**config.mk**
```make
export PLATFORM = asap7
export DESIGN_NAME = edge_scan_ctrl_flat
export DESIGN_NICKNAME = d
export VERILOG_FILES = /design/src/rtl/edge_scan_ctrl_if.sv /design/src/rtl/edge_scan_ctrl.sv /design/src/flat_wrapper.sv
export SDC_FILE = /design/constraint.sdc
export NUM_CORES = 1
export LEC_CHECK = 0
export BUFFER_PORTS_ARGS = -buffer_cell BUFx2_ASAP7_75t_R
export CORE_ASPECT_RATIO = 0.5
export CORE_MARGIN = 1
export CORE_UTILIZATION = 60
export CORNER = BC
export CTS_CLUSTER_SIZE = 8
export DETAILED_ROUTE_END_ITERATION = 6
export GPL_TIMING_DRIVEN = 0
export PLACE_DENSITY = 0.84
export SYNTH_ARGS = -nofsm -noshare
export SYNTH_HDL_FRONTEND = slang
export SYNTH_SLANG_ARGS = --single-unit
```
**constraint.sdc**
```tcl
# times in ps, capacitances in fF
create_clock -name clk -period 670 [get_ports clk]
set_input_delay 33.5 -clock clk [delete_from_list [all_inputs] [get_ports clk]]
set_output_delay 33.5 -clock clk [all_outputs]
set_load 1 [all_outputs]
```
**src/rtl/edge_scan_ctrl_if.sv**
```systemverilog
// Handshake/bus bundle for edge_scan_ctrl.
// Optional EDGE_SCAN_COUNT_EN adds the edgeCount signal to the bundle.
interface edge_scan_ctrl_if;
  logic        start;
  logic [24:0] adjFlat;
  logic        pairReady;
  logic        pairValid;
  logic [2:0]  pairI;
  logic [2:0]  pairJ;
  logic        busy;
  logic        done;
`ifdef EDGE_SCAN_COUNT_EN
  logic [3:0]  edgeCount;

  modport master (
    output start, adjFlat, pairReady,
    input  pairValid, pairI, pairJ, busy, done, edgeCount
  );
  modport slave (
    input  start, adjFlat, pairReady,
    output pairValid, pairI, pairJ, busy, done, edgeCount
  );
`else
  modport master (
    output start, adjFlat, pairReady,
    input  pairValid, pairI, pairJ, busy, done
  );
  modport slave (
    input  start, adjFlat, pairReady,
    output pairValid, pairI, pairJ, busy, done
  );
`endif
endinterface

```
**src/rtl/edge_scan_ctrl.sv**
```systemverilog
// edge_scan_ctrl: walks the upper triangle of a captured 5x5 adjacency matrix
// and emits each present edge (i<j) over a valid/ready handshake.
// Optional macro EDGE_SCAN_COUNT_EN adds a saturating accepted-pair counter.
module edge_scan_ctrl (
  input  logic            clk,
  input  logic            rst_n,
  edge_scan_ctrl_if.slave bus
);

  localparam logic [1:0] StIdle = 2'd0;
  localparam logic [1:0] StScan = 2'd1;
  localparam logic [1:0] StEmit = 2'd2;
  localparam logic [1:0] StDone = 2'd3;

  logic [1:0]  state_q, state_d;
  logic [24:0] adj_q, adj_d;
  logic [2:0]  cur_i_q, cur_i_d, cur_j_q, cur_j_d;
  logic [2:0]  pair_i_q, pair_i_d, pair_j_q, pair_j_d;
  logic        pair_valid_q, pair_valid_d;
  logic        busy_q, busy_d;
  logic        done_q, done_d;
  logic [3:0]  cnt_q, cnt_d;

  logic [2:0]  nxt_i, nxt_j;
  logic        cur_last;
  logic [4:0]  bit_idx;

  assign cur_last = (cur_i_q == 3'd3) && (cur_j_q == 3'd4);
  assign bit_idx  = {2'b00, cur_i_q} * 5'd5 + {2'b00, cur_j_q};

  // Next upper-triangle cursor position in row-major order.
  always_comb begin
    if (cur_j_q == 3'd4) begin
      nxt_i = cur_i_q + 3'd1;
      nxt_j = cur_i_q + 3'd2;
    end else begin
      nxt_i = cur_i_q;
      nxt_j = cur_j_q + 3'd1;
    end
  end

  // FSM next-state and registered-output next values.
  always_comb begin
    state_d      = state_q;
    adj_d        = adj_q;
    cur_i_d      = cur_i_q;
    cur_j_d      = cur_j_q;
    pair_i_d     = pair_i_q;
    pair_j_d     = pair_j_q;
    pair_valid_d = pair_valid_q;
    busy_d       = busy_q;
    done_d       = 1'b0;
    cnt_d        = cnt_q;
    case (state_q)
      StIdle: begin
        if (bus.start) begin
          adj_d   = bus.adjFlat;
          cur_i_d = 3'd0;
          cur_j_d = 3'd1;
          busy_d  = 1'b1;
          cnt_d   = 4'd0;
          state_d = StScan;
        end
      end
      StScan: begin
        if (adj_q[bit_idx]) begin
          pair_i_d     = cur_i_q;
          pair_j_d     = cur_j_q;
          pair_valid_d = 1'b1;
          state_d      = StEmit;
        end else if (cur_last) begin
          busy_d  = 1'b0;
          done_d  = 1'b1;
          state_d = StDone;
        end else begin
          cur_i_d = nxt_i;
          cur_j_d = nxt_j;
        end
      end
      StEmit: begin
        if (bus.pairReady) begin
          pair_valid_d = 1'b0;
          // Cannot exceed 10 in practice; the guard keeps it from wrapping.
          if (cnt_q != 4'd10) cnt_d = cnt_q + 4'd1;
          if (cur_last) begin
            busy_d  = 1'b0;
            done_d  = 1'b1;
            state_d = StDone;
          end else begin
            cur_i_d = nxt_i;
            cur_j_d = nxt_j;
            state_d = StScan;
          end
        end
      end
      default: begin
        state_d = StIdle;
      end
    endcase
  end

  // State registers; reset also drops any pending pair.
  always_ff @(posedge clk or negedge rst_n) begin
    if (!rst_n) begin
      state_q      <= StIdle;
      adj_q        <= '0;
      cur_i_q      <= 3'd0;
      cur_j_q      <= 3'd1;
      pair_i_q     <= 3'd0;
      pair_j_q     <= 3'd0;
      pair_valid_q <= 1'b0;
      busy_q       <= 1'b0;
      done_q       <= 1'b0;
      cnt_q        <= 4'd0;
    end else begin
      state_q      <= state_d;
      adj_q        <= adj_d;
      cur_i_q      <= cur_i_d;
      cur_j_q      <= cur_j_d;
      pair_i_q     <= pair_i_d;
      pair_j_q     <= pair_j_d;
      pair_valid_q <= pair_valid_d;
      busy_q       <= busy_d;
      done_q       <= done_d;
      cnt_q        <= cnt_d;
    end
  end

  assign bus.pairValid = pair_valid_q;
  assign bus.pairI     = pair_i_q;
  assign bus.pairJ     = pair_j_q;
  assign bus.busy      = busy_q;
  assign bus.done      = done_q;

`ifdef EDGE_SCAN_COUNT_EN
  assign bus.edgeCount = cnt_q;
`else
  // Counter logic is left unobserved and is trimmed by synthesis.
  logic unused_cnt;
  assign unused_cnt = ^cnt_q;
`endif

endmodule

```
**src/flat_wrapper.sv**
```systemverilog
// flat-port wrapper written by rule: the top's interface ports become plain ports
module edge_scan_ctrl_flat 
  (clk, rst_n, bus_start, bus_adjFlat, bus_pairReady, bus_pairValid, bus_pairI, bus_pairJ, bus_busy, bus_done);
  edge_scan_ctrl_if bus_i ();
  input  logic clk;
  input  logic rst_n;
  input wire logic [$bits(bus_i.start)-1:0] bus_start;
  input wire logic [$bits(bus_i.adjFlat)-1:0] bus_adjFlat;
  input wire logic [$bits(bus_i.pairReady)-1:0] bus_pairReady;
  output wire logic [$bits(bus_i.pairValid)-1:0] bus_pairValid;
  output wire logic [$bits(bus_i.pairI)-1:0] bus_pairI;
  output wire logic [$bits(bus_i.pairJ)-1:0] bus_pairJ;
  output wire logic [$bits(bus_i.busy)-1:0] bus_busy;
  output wire logic [$bits(bus_i.done)-1:0] bus_done;
  assign bus_i.start = bus_start;
  assign bus_i.adjFlat = bus_adjFlat;
  assign bus_i.pairReady = bus_pairReady;
  assign bus_pairValid = bus_i.pairValid;
  assign bus_pairI = bus_i.pairI;
  assign bus_pairJ = bus_i.pairJ;
  assign bus_busy = bus_i.busy;
  assign bus_done = bus_i.done;
  edge_scan_ctrl u_core (.clk(clk), .rst_n(rst_n), .bus(bus_i));
endmodule
```
# Yosys cells after proc, flatten, opt, wreduce, memory -nomap -nowiden

Cells that the tools add are included.

Register bits after elaboration: 42
Input port bits: 29

Muxes and demuxes: 32
$lt $le $gt $ge: 1
Reduce and logical (&&, ||, !) cells: 9
Equal/unequal tests: 9
Multipliers: 1
Add/subtract/negate cells: 4

Operators with widths:

| cell                                                                    | number |
|---|---|
| 3-bit 2-to-1 mux                                                        | 10 |
| 3-bit case mux with 3 select lines                                      | 2 |
| 1-bit 2-to-1 mux                                                        | 10 |
| 2-bit 2-to-1 mux                                                        | 5 |
| 3-bit by 1-bit adder with 3-bit output, second input constant           | 2 |
| 5-bit by 6-bit < comparator with 1-bit output, second input constant    | 1 |
| 2-bit inequality test, second input constant                            | 3 |
| 2-bit case mux with 3 select lines                                      | 1 |
| 3-bit AND reduction                                                     | 2 |
| 5-bit by 3-bit adder with 5-bit output                                  | 1 |
| 1-bit binary-select mux with 5-bit select                               | 1 |
| 3-bit by 3-bit multiplier with 5-bit output, second input constant      | 1 |
| 1-bit case mux with 2 select lines                                      | 2 |
| 2-bit AND reduction                                                     | 2 |
| 4-bit AND reduction                                                     | 1 |
| 3-bit by 2-bit adder with 3-bit output, second input constant           | 1 |
| 3-bit by 2-bit equality test with 1-bit output, second input constant   | 1 |
| 3-bit equality test, second input constant                              | 1 |
| 3-bit by 1-bit inequality test with 1-bit output, second input constant | 1 |
| 1-bit case mux with 3 select lines                                      | 1 |
| 3-bit nonzero test                                                      | 1 |
| 2-bit by 1-bit equality test with 1-bit output, second input constant   | 1 |
| 2-bit equality test, second input constant                              | 1 |
| 2-bit logical NOT                                                       | 1 |
| other kinds (3)                                                         | 3 |

# Longest topological paths before layout

Gate-level depths: netlist (run 1).

Depth in word-level cells: 6
Mapped depth: 15

# Worst setup path after synthesis (run 1)

OpenSTA, ideal clock, no wires.

Path kind: flip-flop to flip-flop
Start point: reg u_core.cur_i_q[0]
End point: reg u_core.pair_i_q[0] (netlist: u_core.bus.pairI[0])
Data arrival time: 366.4 ps
Clock period less this slack: 381.0 ps
Library setup time: 14.6 ps
Data required time: 655.4 ps
Setup slack: 289.0 ps
Stages on the path, launching flop included: 15
Cells stage by stage: DFFASRHQNx1 > BUFx12f > OR2x2 > FAx1 > INVx1 > NOR2x1 > FAx1 > OR2x2 > OA33x2 > NAND2x1 > AO32x1 > OA21x2 > BUFx6f > BUFx12f > OA21x2

Word-level cells in the longest chain between the ends: 5

Ends and longest elaborated chain:

| element                                     | RTL line              | text |
|---|---|---|
| start: declaration                          | edge_scan_ctrl.sv:17  | `logic [2:0] cur_i_q, cur_i_d, cur_j_q, cur_j_d;` |
| start signal: assignment                    | edge_scan_ctrl.sv:118 | `cur_i_q <= cur_i_d;` |
| 3-bit by 3-bit multiplier with 5-bit output | edge_scan_ctrl.sv:29  | `assign bit_idx = {2'b00, cur_i_q} * 5'd5 + {2'b00, cur_j_q};` |
| 5-bit by 3-bit adder with 5-bit output      | edge_scan_ctrl.sv:29  |  |
| 1-bit binary-select mux with 5-bit select   | edge_scan_ctrl.sv:66  | `if (adj_q[bit_idx]) begin` |
| 1-bit 2-to-1 mux (implied by the code)      | edge_scan_ctrl.sv:66  |  |
| 2-bit AND reduction (no source line)        | --                    |  |
| end signal: assignment                      | edge_scan_ctrl.sv:120 | `pair_i_q <= pair_i_d;` |
| end: declaration                            | edge_scan_ctrl.sv:18  | `logic [2:0] pair_i_q, pair_i_d, pair_j_q, pair_j_d;` |

Parallel ways exist; a longest one is shown, timed or not. The select of a mux whose other input is x is not followed.
A chain may end at the register's enable or synchronous reset.

# Worst setup path in the final report (run 1)

Start point: reg u_core.cur_i_q[0]
End point: reg u_core.pair_j_q[1] (netlist: u_core.bus.pairJ[1])

Word-level cells in the longest chain between the ends: 5

Ends and longest elaborated chain:

| element                                     | RTL line              | text |
|---|---|---|
| 3-bit by 3-bit multiplier with 5-bit output | edge_scan_ctrl.sv:29  |  |
| 5-bit by 3-bit adder with 5-bit output      | edge_scan_ctrl.sv:29  |  |
| 1-bit binary-select mux with 5-bit select   | edge_scan_ctrl.sv:66  |  |
| 1-bit 2-to-1 mux (implied by the code)      | edge_scan_ctrl.sv:66  |  |
| 2-bit AND reduction (no source line)        | --                    |  |
| end signal: assignment                      | edge_scan_ctrl.sv:121 | `pair_j_q <= pair_j_d;` |
| end: declaration                            | edge_scan_ctrl.sv:18  |  |

Every way passes these cells. The select of a mux whose other input is x is not followed.

==> metrics.cfg, run 1 <==
[layout]
n_fill_cell=342
nets=372
antenna_cells=0
drive_gt1_frac=0.331
area_growth_pct=17.2

[sta]
maxSlewHeadroom=0.577
setup_violations=0
holdWs_ps=2.31
setup_tns_ps=0
clock_skew_ps=2.41
drv_slew=0
fin_ws_ps=251
rsz0062_at_grt=false
worst_pin_slew_ps=135
final.period_utilization=0.625
hold_viol_final=0
max_clock_freq_mhz=2390
period_needed_ps=419

[clock_tree]
clkTransAtPathRegs_ps=17
postCtsSetupRepairBufs=0
clock_latency_ps=42
h-tree-depth=2
cts.sinks=42
cts_hold_buf=0
cts_buffer_depth=2
clock-root-buffer=BUFx4
post_cts_resized=0
cts_tree=built
numCtsBuffers=5

[yosys]
ys_async_sr_fraction=1.00
ys_seq_elements=42
avgSynthCellArea_um2=0.143
synthFlopType=DFFASRHQNx1
synth.area.top_cells=DFFASRHQNx1, AO21x1, NOR2x1, OA21x2, AND2x2
synth.top_cell.area_share=0.435
ys_warn_count=1
yosysMostFrequentCell=DFFASRHQNx1
synth.distinct_cells=31
syn_area_um2=36.6
yosys-top-cells-count=DFFASRHQNx1, AO21x1, NOR2x1
yosysTopAreaCell=DFFASRHQNx1
ys_seq_area_frac=0.435
netlist_instances=256

[floorplan]
start_util=0.616
die_h_um=7.53
coreArea_um2=59.5
die_w_um=13.1
io_pins=38
rows=20
die_area_um2=98.2

[global_route]
grt_overflow=0
grt_pass1_wl_um=1030
grt_use_total=0.0807
grt_start_max_net_pins=43
grt_pass1_vias=2374

[placed_design]
dp_hpwl_um=466
io_buffers=37
pre_cts_ws_ps=260
gp_congestion=0.524

[route]
drt-m2-wl_um=219
drtPass1Iterations=2
wl_m4_um=64
drc_errors=0
wl_per_cell_um=1.59
vias_per_cell=6.47
top_layer_used=M5
antenna_left=0
drt_iter0_drc=40
route.vias.total=2466
dr_wl_m3_um=302
wl_um=605

[pwr]
switching_power_w=0.000291
internal_power_w=0.000434
vdd_drop_max_mv=10.2
pwr-share-seq=0.256
combPwrFrac=0.675
clockPowerShare=0.069
p_per_area_mw_per_mm2=16900
power.leakage_nw=22.3
swShare=0.402

[job]
cap_violations=0

[critical_path]
worst_ep_arrival_time_ps=447
start_kind=flop
crit_fanout=10
cp-end-kind=flop
critical_path_class=flop to flop
critPathRequiredTime_ps=699

[outcome]
status=finished, final reports clean

[worst_hold_path]
hold_class=primary input to flop

path summary, 6_finish.rpt:
kind,from,end,slack (ps),cells after the start
max in group asynchronous,rst_n,u_core.cur_j_q[0],606,1
hold reg to reg,u_core.bus.busy,u_core.bus.busy,41,1
min in group asynchronous,rst_n,u_core.bus.pairJ[0],15,1
setup reg to reg,u_core.cur_i_q[0],u_core.bus.pairJ[1],251,14
setup / recovery,u_core.cur_i_q[0],u_core.bus.pairJ[1],251,14
hold / removal,bus_adjFlat[17],u_core.adj_q[17],2,2
layout by cell type (no fill, tap or decap), types with 3 or more instances in the layout:
master	count
BUFx2	48
AND4x1	3
XOR2x2	3
BUFx12f	5
TIEHIx1	42
OR3x1	3
OA211x2	6
BUFx4	5
AND3x1	7
INVx1	25
XNOR2x1	4
DFFASRHQNx1	42
AOI21x1	9
AO21x1	38
OAI21x1	5
NOR2x1	26
OA21x2	14
NAND2x1	16
AND2x2	16
OR2x2	6
worst max-delay path, cell delays in order (launching register included):
cell and delay [ps]:
DFFASRHQNx1 49, BUFx12f 19, OR2x2 20, FAx1 21, INVx1 19, NOR2x1 13, FAx1 87, OR2x2 36
OA33x2 30, NAND2x1 10, AO32x1 26, OA21x2 20, BUFx6f 15, BUFx12f 15, OA21x2 16
through the flow:
step / total power [W] / cell area, µm² / instances / util
floorplan: 0.000623 / 38.4 / 297 / -
global placement: 0.000668 / 42.3 / 374 / 0.711
detailed placement: 0.000674 / 42.3 / 374 / 0.711
CTS: 0.000724 / 43.0 / 381 / 0.722
global route: 0.000748 / 43.0 / 381 / 0.722
finish: 0.000725 / 43.0 / 381 / 0.722
logic make-up after synthesis:
kind of cell | after synthesis | share of synthesized area
AO/OA/AOI/OAI | 79 | 0.221
XOR/XNOR | 9 | 0.0410
AND/OR/NAND/NOR | 81 | 0.199
buffers and inverters | 42 | 0.0923
adder cells (fa/ha/maj) | 2 | 0.0111
flip-flops | 42 | 0.435
other | 1 | 0.00119
routing by layer:
layer | up-vias | global-route usage
M1 | 959 | -
M2 | 1322 | 0.185
M3 | 157 | 0.161
M4 | 28 | 0.0289
M5 | 0 | 0.0240
M6 | 0 | 0
M7 | - | 0
state kept, by name, summed over array words and instances (netlist names):
signal	flops
u_core.cur_j_q	3
u_core.cur_i_q	3
u_core.bus.pairI	3
u_core.state_q	2
u_core.bus.pairJ	3
u_core.adj_q	25
u_core.bus.pairValid	1
u_core.bus.busy	1
u_core.bus.done	1
layout make-up:
type | instances | area, µm² | area share
repair buffers | 37 | 2.70 | 0.0628
well taps | 40 | 1.17 | 0.0272
multi-input cells | 171 | 17.3 | 0.403
plain buffers | 17 | 2.29 | 0.0533
tie cells | 42 | 1.84 | 0.0428
flip-flops and latches | 42 | 15.9 | 0.371
inverters | 25 | 1.09 | 0.0255
clock buffers | 7 | 0.656 | 0.0153
power by group through the flow:
stage	Sequential (W)	Combinational [W]	Clock, W
after CTS	0.000186	0.000488	0.0000504
after global placement	0.000188	0.000480	0
after detailed placement	0.000188	0.000486	0
after floorplan	0.000185	0.000437	0
after global routing	0.000188	0.000507	0.0000533
final	0.000186	0.000489	0.0000502
(Power assumes the default switching activity.)
==> run 2, diff against run 1 <==
--- a/config.mk
+++ b/config.mk
@@ -5,15 +5,16 @@
 export SDC_FILE = /design/constraint.sdc
 export NUM_CORES = 1
 export LEC_CHECK = 0
+export ABC_AREA = 1
 export BUFFER_PORTS_ARGS = -buffer_cell BUFx2_ASAP7_75t_R
 export CORE_ASPECT_RATIO = 0.5
 export CORE_MARGIN = 1
-export CORE_UTILIZATION = 60
+export CORE_UTILIZATION = 53
 export CORNER = BC
 export CTS_CLUSTER_SIZE = 8
 export DETAILED_ROUTE_END_ITERATION = 6
 export GPL_TIMING_DRIVEN = 0
-export PLACE_DENSITY = 0.84
+export PLACE_DENSITY = 0.78
 export SYNTH_ARGS = -nofsm -noshare
 export SYNTH_HDL_FRONTEND = slang
 export SYNTH_SLANG_ARGS = --single-unit
==> constraint.sdc (replaced) <==
# times in ps, capacitances in fF
create_clock -name clk -period 370 [get_ports clk]
set_input_delay 18.5 -clock clk [delete_from_list [all_inputs] [get_ports clk]]
set_output_delay 18.5 -clock clk [all_outputs]
set_load 1 [all_outputs]
==> run 2 against run 1 <==
  * The flow now finishes with violations (negative hold slack)
  * Non-clock buffer count rose by 52
  * Global-route usage rose by 0.61 points
  * Worst hold slack got worse by 3.6 ps
  * Clock skew rose by 0.67 ps
  * Critical path depth rose by 4
  * Maximum frequency rose by 20%
  * Utilization fell by 2.8 points
  * Cell area rose by 17%
  * Area after synthesis rose by 7.8%
  * Flip-flop and latch count did not move
  * First-iteration DRC count rose by 38%
  * Critical endpoint unchanged
==> metrics.cfg, run 2 <==
[clock_tree]
h-tree-depth=2  ; unchanged
clock_latency_ps=43  ; +2 ps
cts_tree=built
clkTransAtPathRegs_ps=19  ; about the same
cts_buffer_depth=2  ; unchanged
clock-root-buffer=BUFx4
cts.sinks=42  ; unchanged
numCtsBuffers=5  ; unchanged

[yosys]
synthFlopType=DFFASRHQNx1
ys_warn_count=1  ; unchanged
avgSynthCellArea_um2=0.135  ; -5.8%
yosys-top-cells-count=NOR2x1, DFFASRHQNx1, AO21x1, INVx1, NAND2x1
synth.area.top_cells=DFFASRHQNx1, NOR2x1, AO21x1, OAI21x1, NAND2x1
synth.top_cell.area_share=0.403  ; -0.0314
yosysTopAreaCell=DFFASRHQNx1
syn_area_um2=39.5  ; +7.8%
ys_seq_area_frac=0.403  ; -0.0314
synth.distinct_cells=28  ; -9.7%
ys_seq_elements=42  ; unchanged
yosysMostFrequentCell=NOR2x1
ys_async_sr_fraction=1.00  ; unchanged
netlist_instances=293  ; +14%

[job]
cap_violations=0  ; unchanged

[route]
drc_errors=0  ; unchanged
wl_per_cell_um=1.58  ; -0.53%
vias_per_cell=6.18  ; -4.5%
wl_um=755  ; +25%
antenna_left=0  ; unchanged
drt_iter0_drc=55  ; +38%
drtPass1Iterations=3  ; +1
route.vias.total=2955  ; +20%

[critical_path]
crit_fanout=10  ; unchanged
cp-end-kind=flop
critPathRequiredTime_ps=409  ; -289 ps
start_kind=flop
worst_ep_arrival_time_ps=388  ; -59 ps
critical_path_class=flop to flop

[sta]
drv_slew=0  ; unchanged
setup_violations=0  ; unchanged
clock_skew_ps=3.08  ; +0.673 ps
rsz0062_at_grt=false
hold_viol_final=6  ; +6
fin_ws_ps=21.2  ; -230 ps
period_needed_ps=349  ; -69.8 ps
max_clock_freq_mhz=2870  ; +20%
maxSlewHeadroom=0.548  ; -0.0288
final.period_utilization=0.943  ; +0.318
holdWs_ps=-1.27  ; -3.58 ps
worst_pin_slew_ps=145  ; +9.22 ps

[floorplan]
die_area_um2=115  ; +17%
io_pins=38  ; unchanged
die_h_um=8.10  ; +7.7%
coreArea_um2=72.2  ; +21%
die_w_um=14.2  ; +8.9%
rows=22  ; +10%
start_util=0.547  ; -0.0687

[outcome]
violations=negative hold slack
status=finished, violations left

[layout]
antenna_cells=0  ; unchanged
layout_common_cells=BUFx2, NOR2x1, DFFASRHQNx1, TIEHIx1, AO21x1
multi_input_area_um2=20.5  ; +19%
area_growth_pct=26.9
largest_register_ff_count=25  ; unchanged
seqCellArea_um2=15.9  ; unchanged
drive_gt1_frac=0.339  ; +0.00733
nets=464  ; +25%
instances_no_fill=478  ; +25%
n_fill_cell=362  ; +5.8%
final_common_cell=BUFx2
regMostFlops=u_core.adj_q

[global_route]
grt_start_max_net_pins=43  ; unchanged
grt_pass1_vias=2888  ; +22%
grt_pass1_wl_um=1280  ; +24%
grt_overflow=0  ; unchanged
grt_use_total=0.0868  ; +0.00608

[placed_design]
pre_cts_ws_ps=-38.6  ; -299 ps
dp_hpwl_um=539  ; +16%
gp_congestion=0.520  ; -0.69%
io_buffers=37  ; unchanged
placed_cells=415  ; +11%

[worst_hold_path]
hold_class=primary input to asynchronous set/reset pin

==> run 2: timing repair <==
| action | 4_1_cts | 5_1_grt |
|---|---|---|
| hold buffers | 51 | 0 |
| resized for setup | 0 | 1 |
| setup endpoints to repair | 17 | 5 |
| pin swaps | 1 | 0 |
| setup buffers | 2 | 2 |
| hold endpoints to repair | 26 | 0 |
==> run 2: final timing paths <==
kind | slack (ps) | depth (start not counted) | end | from
worst max-delay path | 21 | 18 | u_core.bus.pairJ[1] | u_core.cur_i_q[0]
worst min-delay path | -1 | 1 | u_core.cur_j_q[1] | rst_n
worst max register to register | 21 | 18 | u_core.bus.pairJ[1] | u_core.cur_i_q[0]
worst min register to register | 39 | 1 | u_core.bus.pairValid | u_core.bus.pairValid
max in group asynchronous | 323 | 1 | u_core.cur_j_q[0] | rst_n
min in group clk | 3 | 4 | u_core.state_q[1] | bus_start
==> run 2: area by class of cell <==
class                   count  share of cell area
well taps                  44              0.0256
clock inverters             1             0.00145
repair buffers             92               0.135
tie cells                  42              0.0367
flip-flops and latches     42               0.318
inverters                  36              0.0326
multi-input cells         200               0.409
plain buffers              14              0.0285
clock buffers               7              0.0131
==> run 2: worst max-delay path, cell delays in order (launching register included) <==
cell and delay, ps:
DFFASRHQNx1 44, BUFx6f 19, INVx2 12, NAND2x1 12, FAx1 26, AND2x2 21, FAx1 29, BUFx3 19
INVx1 15, AOI21x1 16, OAI21x1 14, NAND2x1 12, NOR2x1 13, NOR2x2 11, NOR2x2 11, NAND2x2 18
BUFx6f 20, NOR2x1 8, AO21x2 20
==> run 2: per-layer routing <==
layer,part of all wire,wire length [µm],vias to the layer above,global-route usage
M7,0,0,-,0
M6,0,0,0,0
M5,0.057,43,0,0.0368
M4,0.075,57,43,0.0204
M3,0.49,373,152,0.175
M2,0.37,281,1601,0.193
M1,-,-,1159,-
==> run 2: cells by family after synthesis <==
kind of cell    share of synthesized area
xor+xnor                           0.0332
simple gates                        0.260
other cells                       0.00111
fa+ha+maj                          0.0103
buf+inv                            0.0764
compound gates                      0.216
flops                               0.403
==> run 2: metrics by stage <==
step	instance area (µm²)	util	TNS [ps]	hold WS (ps)
detailed placement	45.3	0.628	-474	33.4
global placement	45.3	0.628	-375	33.3
finish	50.1	0.694	0	-1.27
global route	50.1	0.694	0	1.51
CTS	49.9	0.692	0	1.62
floorplan	41.3	-	0	-7.29
Power of run 2 is left out: the tool's default activity adds up to more than one toggle a clock period on the data nets, which glitch-free logic cannot reach.
==> run 3, diff against run 2 <==
--- a/config.mk
+++ b/config.mk
@@ -8,7 +8,7 @@
 export ABC_AREA = 1
 export BUFFER_PORTS_ARGS = -buffer_cell BUFx2_ASAP7_75t_R
 export CORE_ASPECT_RATIO = 0.5
-export CORE_MARGIN = 1
+export CORE_MARGIN = 0.75
 export CORE_UTILIZATION = 53
 export CORNER = BC
 export CTS_CLUSTER_SIZE = 8
==> run 3 against run 2 <==
  * Final cell count shrank 0.42%
  * The flow still finishes with violations (negative hold slack)
  * First-iteration DRC count rose by 71%
  * Flip-flop and latch count stayed put
  * Die area is 9.5% lower
  * Cell area rose by 0.15%
  * Global-route usage increased by 0.70 points
  * Count of clock-buffer cells in the layout rose by 1
==> metrics.cfg, run 3 (synthesis results as in run 2) <==
[clock_tree]
numCtsBuffers=5  ; unchanged
cts.sinks=42  ; unchanged
post_cts_resized=0  ; unchanged
clkTransAtPathRegs_ps=18  ; about the same
cts_buffer_depth=2  ; unchanged
clock_latency_ps=43  ; about the same
h-tree-depth=2  ; unchanged
cts_tree=built
clock-root-buffer=BUFx4

[layout]
instances_no_fill=476  ; -0.42%
n_fill_cell=381  ; +5.2%
final_common_cell=BUFx2
area_growth_pct=27.1
largest_register_ff_count=25  ; unchanged
drive_gt1_frac=0.333  ; -0.00538
regMostFlops=u_core.adj_q
layout_common_cells=BUFx2, NOR2x1, DFFASRHQNx1, TIEHIx1, AO21x1
final_core_util=0.695  ; +0.00101
antenna_cells=0  ; unchanged
nets=462  ; -0.43%

[floorplan]
die_h_um=7.60  ; -6.2%
die_area_um2=104  ; -9.5%
io_pins=38  ; unchanged
die_w_um=13.7  ; -3.5%
start_util=0.547  ; unchanged
coreArea_um2=72.2  ; unchanged
rows=22  ; unchanged

[route]
route.vias.total=3014  ; +2.0%
wl_um=746  ; -1.2%
wl_per_cell_um=1.57  ; -0.78%
dr_wl_m3_um=384  ; +2.9%
vias_per_cell=6.33  ; +2.4%
antenna_left=0  ; unchanged
drtPass1Iterations=3  ; unchanged
drc_errors=0  ; unchanged
wl_m4_um=56  ; -1.8%
drt_iter0_drc=94  ; +71%
drt-m2-wl_um=276  ; -1.8%

[critical_path]
cp-end-kind=flop
critPathRequiredTime_ps=409  ; about the same
worst-r2r-setup-slack_ps=14  ; -7 ps
r2r-start=u_core.cur_i_q[0]
worst_ep_arrival_time_ps=395  ; +7 ps
critical_path_class=flop to flop
crit_fanout=10  ; unchanged
r2r-end=u_core.bus.pairJ[1]
reg2reg_depth=17  ; -1
start_kind=flop

[placed_design]
io_buffers=37  ; unchanged
gp_congestion=0.554  ; +6.5%
placed_cells=415  ; unchanged
dp_hpwl_um=521  ; -3.3%

[sta]
max_clock_freq_mhz=2810  ; -1.9%
worst_pin_slew_ps=146  ; +1.74 ps
rsz0062_at_grt=false
drv_slew=0  ; unchanged
maxSlewHeadroom=0.542  ; -0.00543
hold_viol_final=6  ; unchanged
period_needed_ps=356  ; +6.84 ps
setup_tns_ps=0  ; unchanged
clock_skew_ps=2.90  ; -0.181 ps
final.period_utilization=0.961  ; +0.0185
holdWs_ps=-0.583  ; +0.689 ps
setup_violations=0  ; unchanged

[outcome]
status=finished, violations left
violations=negative hold slack

[global_route]
grt_overflow=0  ; unchanged
grt_pass1_wl_um=1270  ; -0.55%
grt_pass1_vias=2829  ; -2.0%
grt_start_max_net_pins=43  ; unchanged
grt_use_total=0.0938  ; +0.00701

[worst_hold_path]
hold_class=primary input to asynchronous set/reset pin

[job]
cap_violations=0  ; unchanged

==> run 3: how the worst max path moves through the flow <==
stage,start,endpoint,slack (ps),depth (start not counted)
detailed placement,u_core.cur_i_q[0],u_core.bus.pairJ[1],-40,17
global route,u_core.cur_i_q[0],u_core.bus.pairJ[1],1,17
global placement,u_core.cur_i_q[0],u_core.bus.pairJ[1],-34,17
CTS,u_core.cur_i_q[0],u_core.bus.pairJ[1],18,17
finish,u_core.cur_i_q[0],u_core.bus.pairJ[1],14,17
floorplan,u_core.cur_i_q[0],u_core.bus.pairJ[1],0.08,17
==> run 3: per-stage QoR <==
step | instance area (µm²) | setup slack [ps]
final | 50.2 | 14.3
after global routing | 50.2 | 1.11
after CTS | 50.2 | 18.4
after detailed placement | 45.3 | -39.9
after global placement | 45.3 | -33.6
after floorplan | 41.3 | 0.0817
==> run 3: critical path, cell delays in order (launching register included) <==
cell,delay (ps)
DFFASRHQNx1,44
BUFx6f,19
INVx2,13
NAND2x1,12
FAx1,45
BUFx3,26
INVx1,32
OAI21x1,15
NOR2x1,15
NOR2x1,13
OAI21x1,11
NAND2x1,11
NOR2x2,10
NOR2x2,11
NAND2x2,19
BUFx6f,21
NOR2x1,8
AO21x2,20
==> run 3: final cells by class <==
class                      instances  area, µm²  area share
multi-input combinational        200       20.5       0.409
sequential                        42       15.9       0.317
timing repair buffer              90       6.59       0.131
tie                               42       1.84      0.0366
inverter                          36       1.62      0.0322
buffer                            14       1.43      0.0285
tap                               44       1.28      0.0256
clock buffer                       8      0.991      0.0198
==> run 3: repair_timing <==
item | CTS | global route
hold endpoints to repair | 26 | 0
hold buffers | 51 | 0
setup endpoints to repair | 17 | 0
setup buffers | 2 | 0
==> run 3: metal layers <==
layer / up-vias / GRT usage / part of all wire
M1: 1157 / - / -
M2: 1649 / 0.207 / 0.37
M3: 167 / 0.194 / 0.51
M4: 41 / 0.0252 / 0.075
M5: 0 / 0.0305 / 0.039
M6: 0 / 0 / 0
M7: - / 0 / 0
Power of run 3 is left out for the same reason.
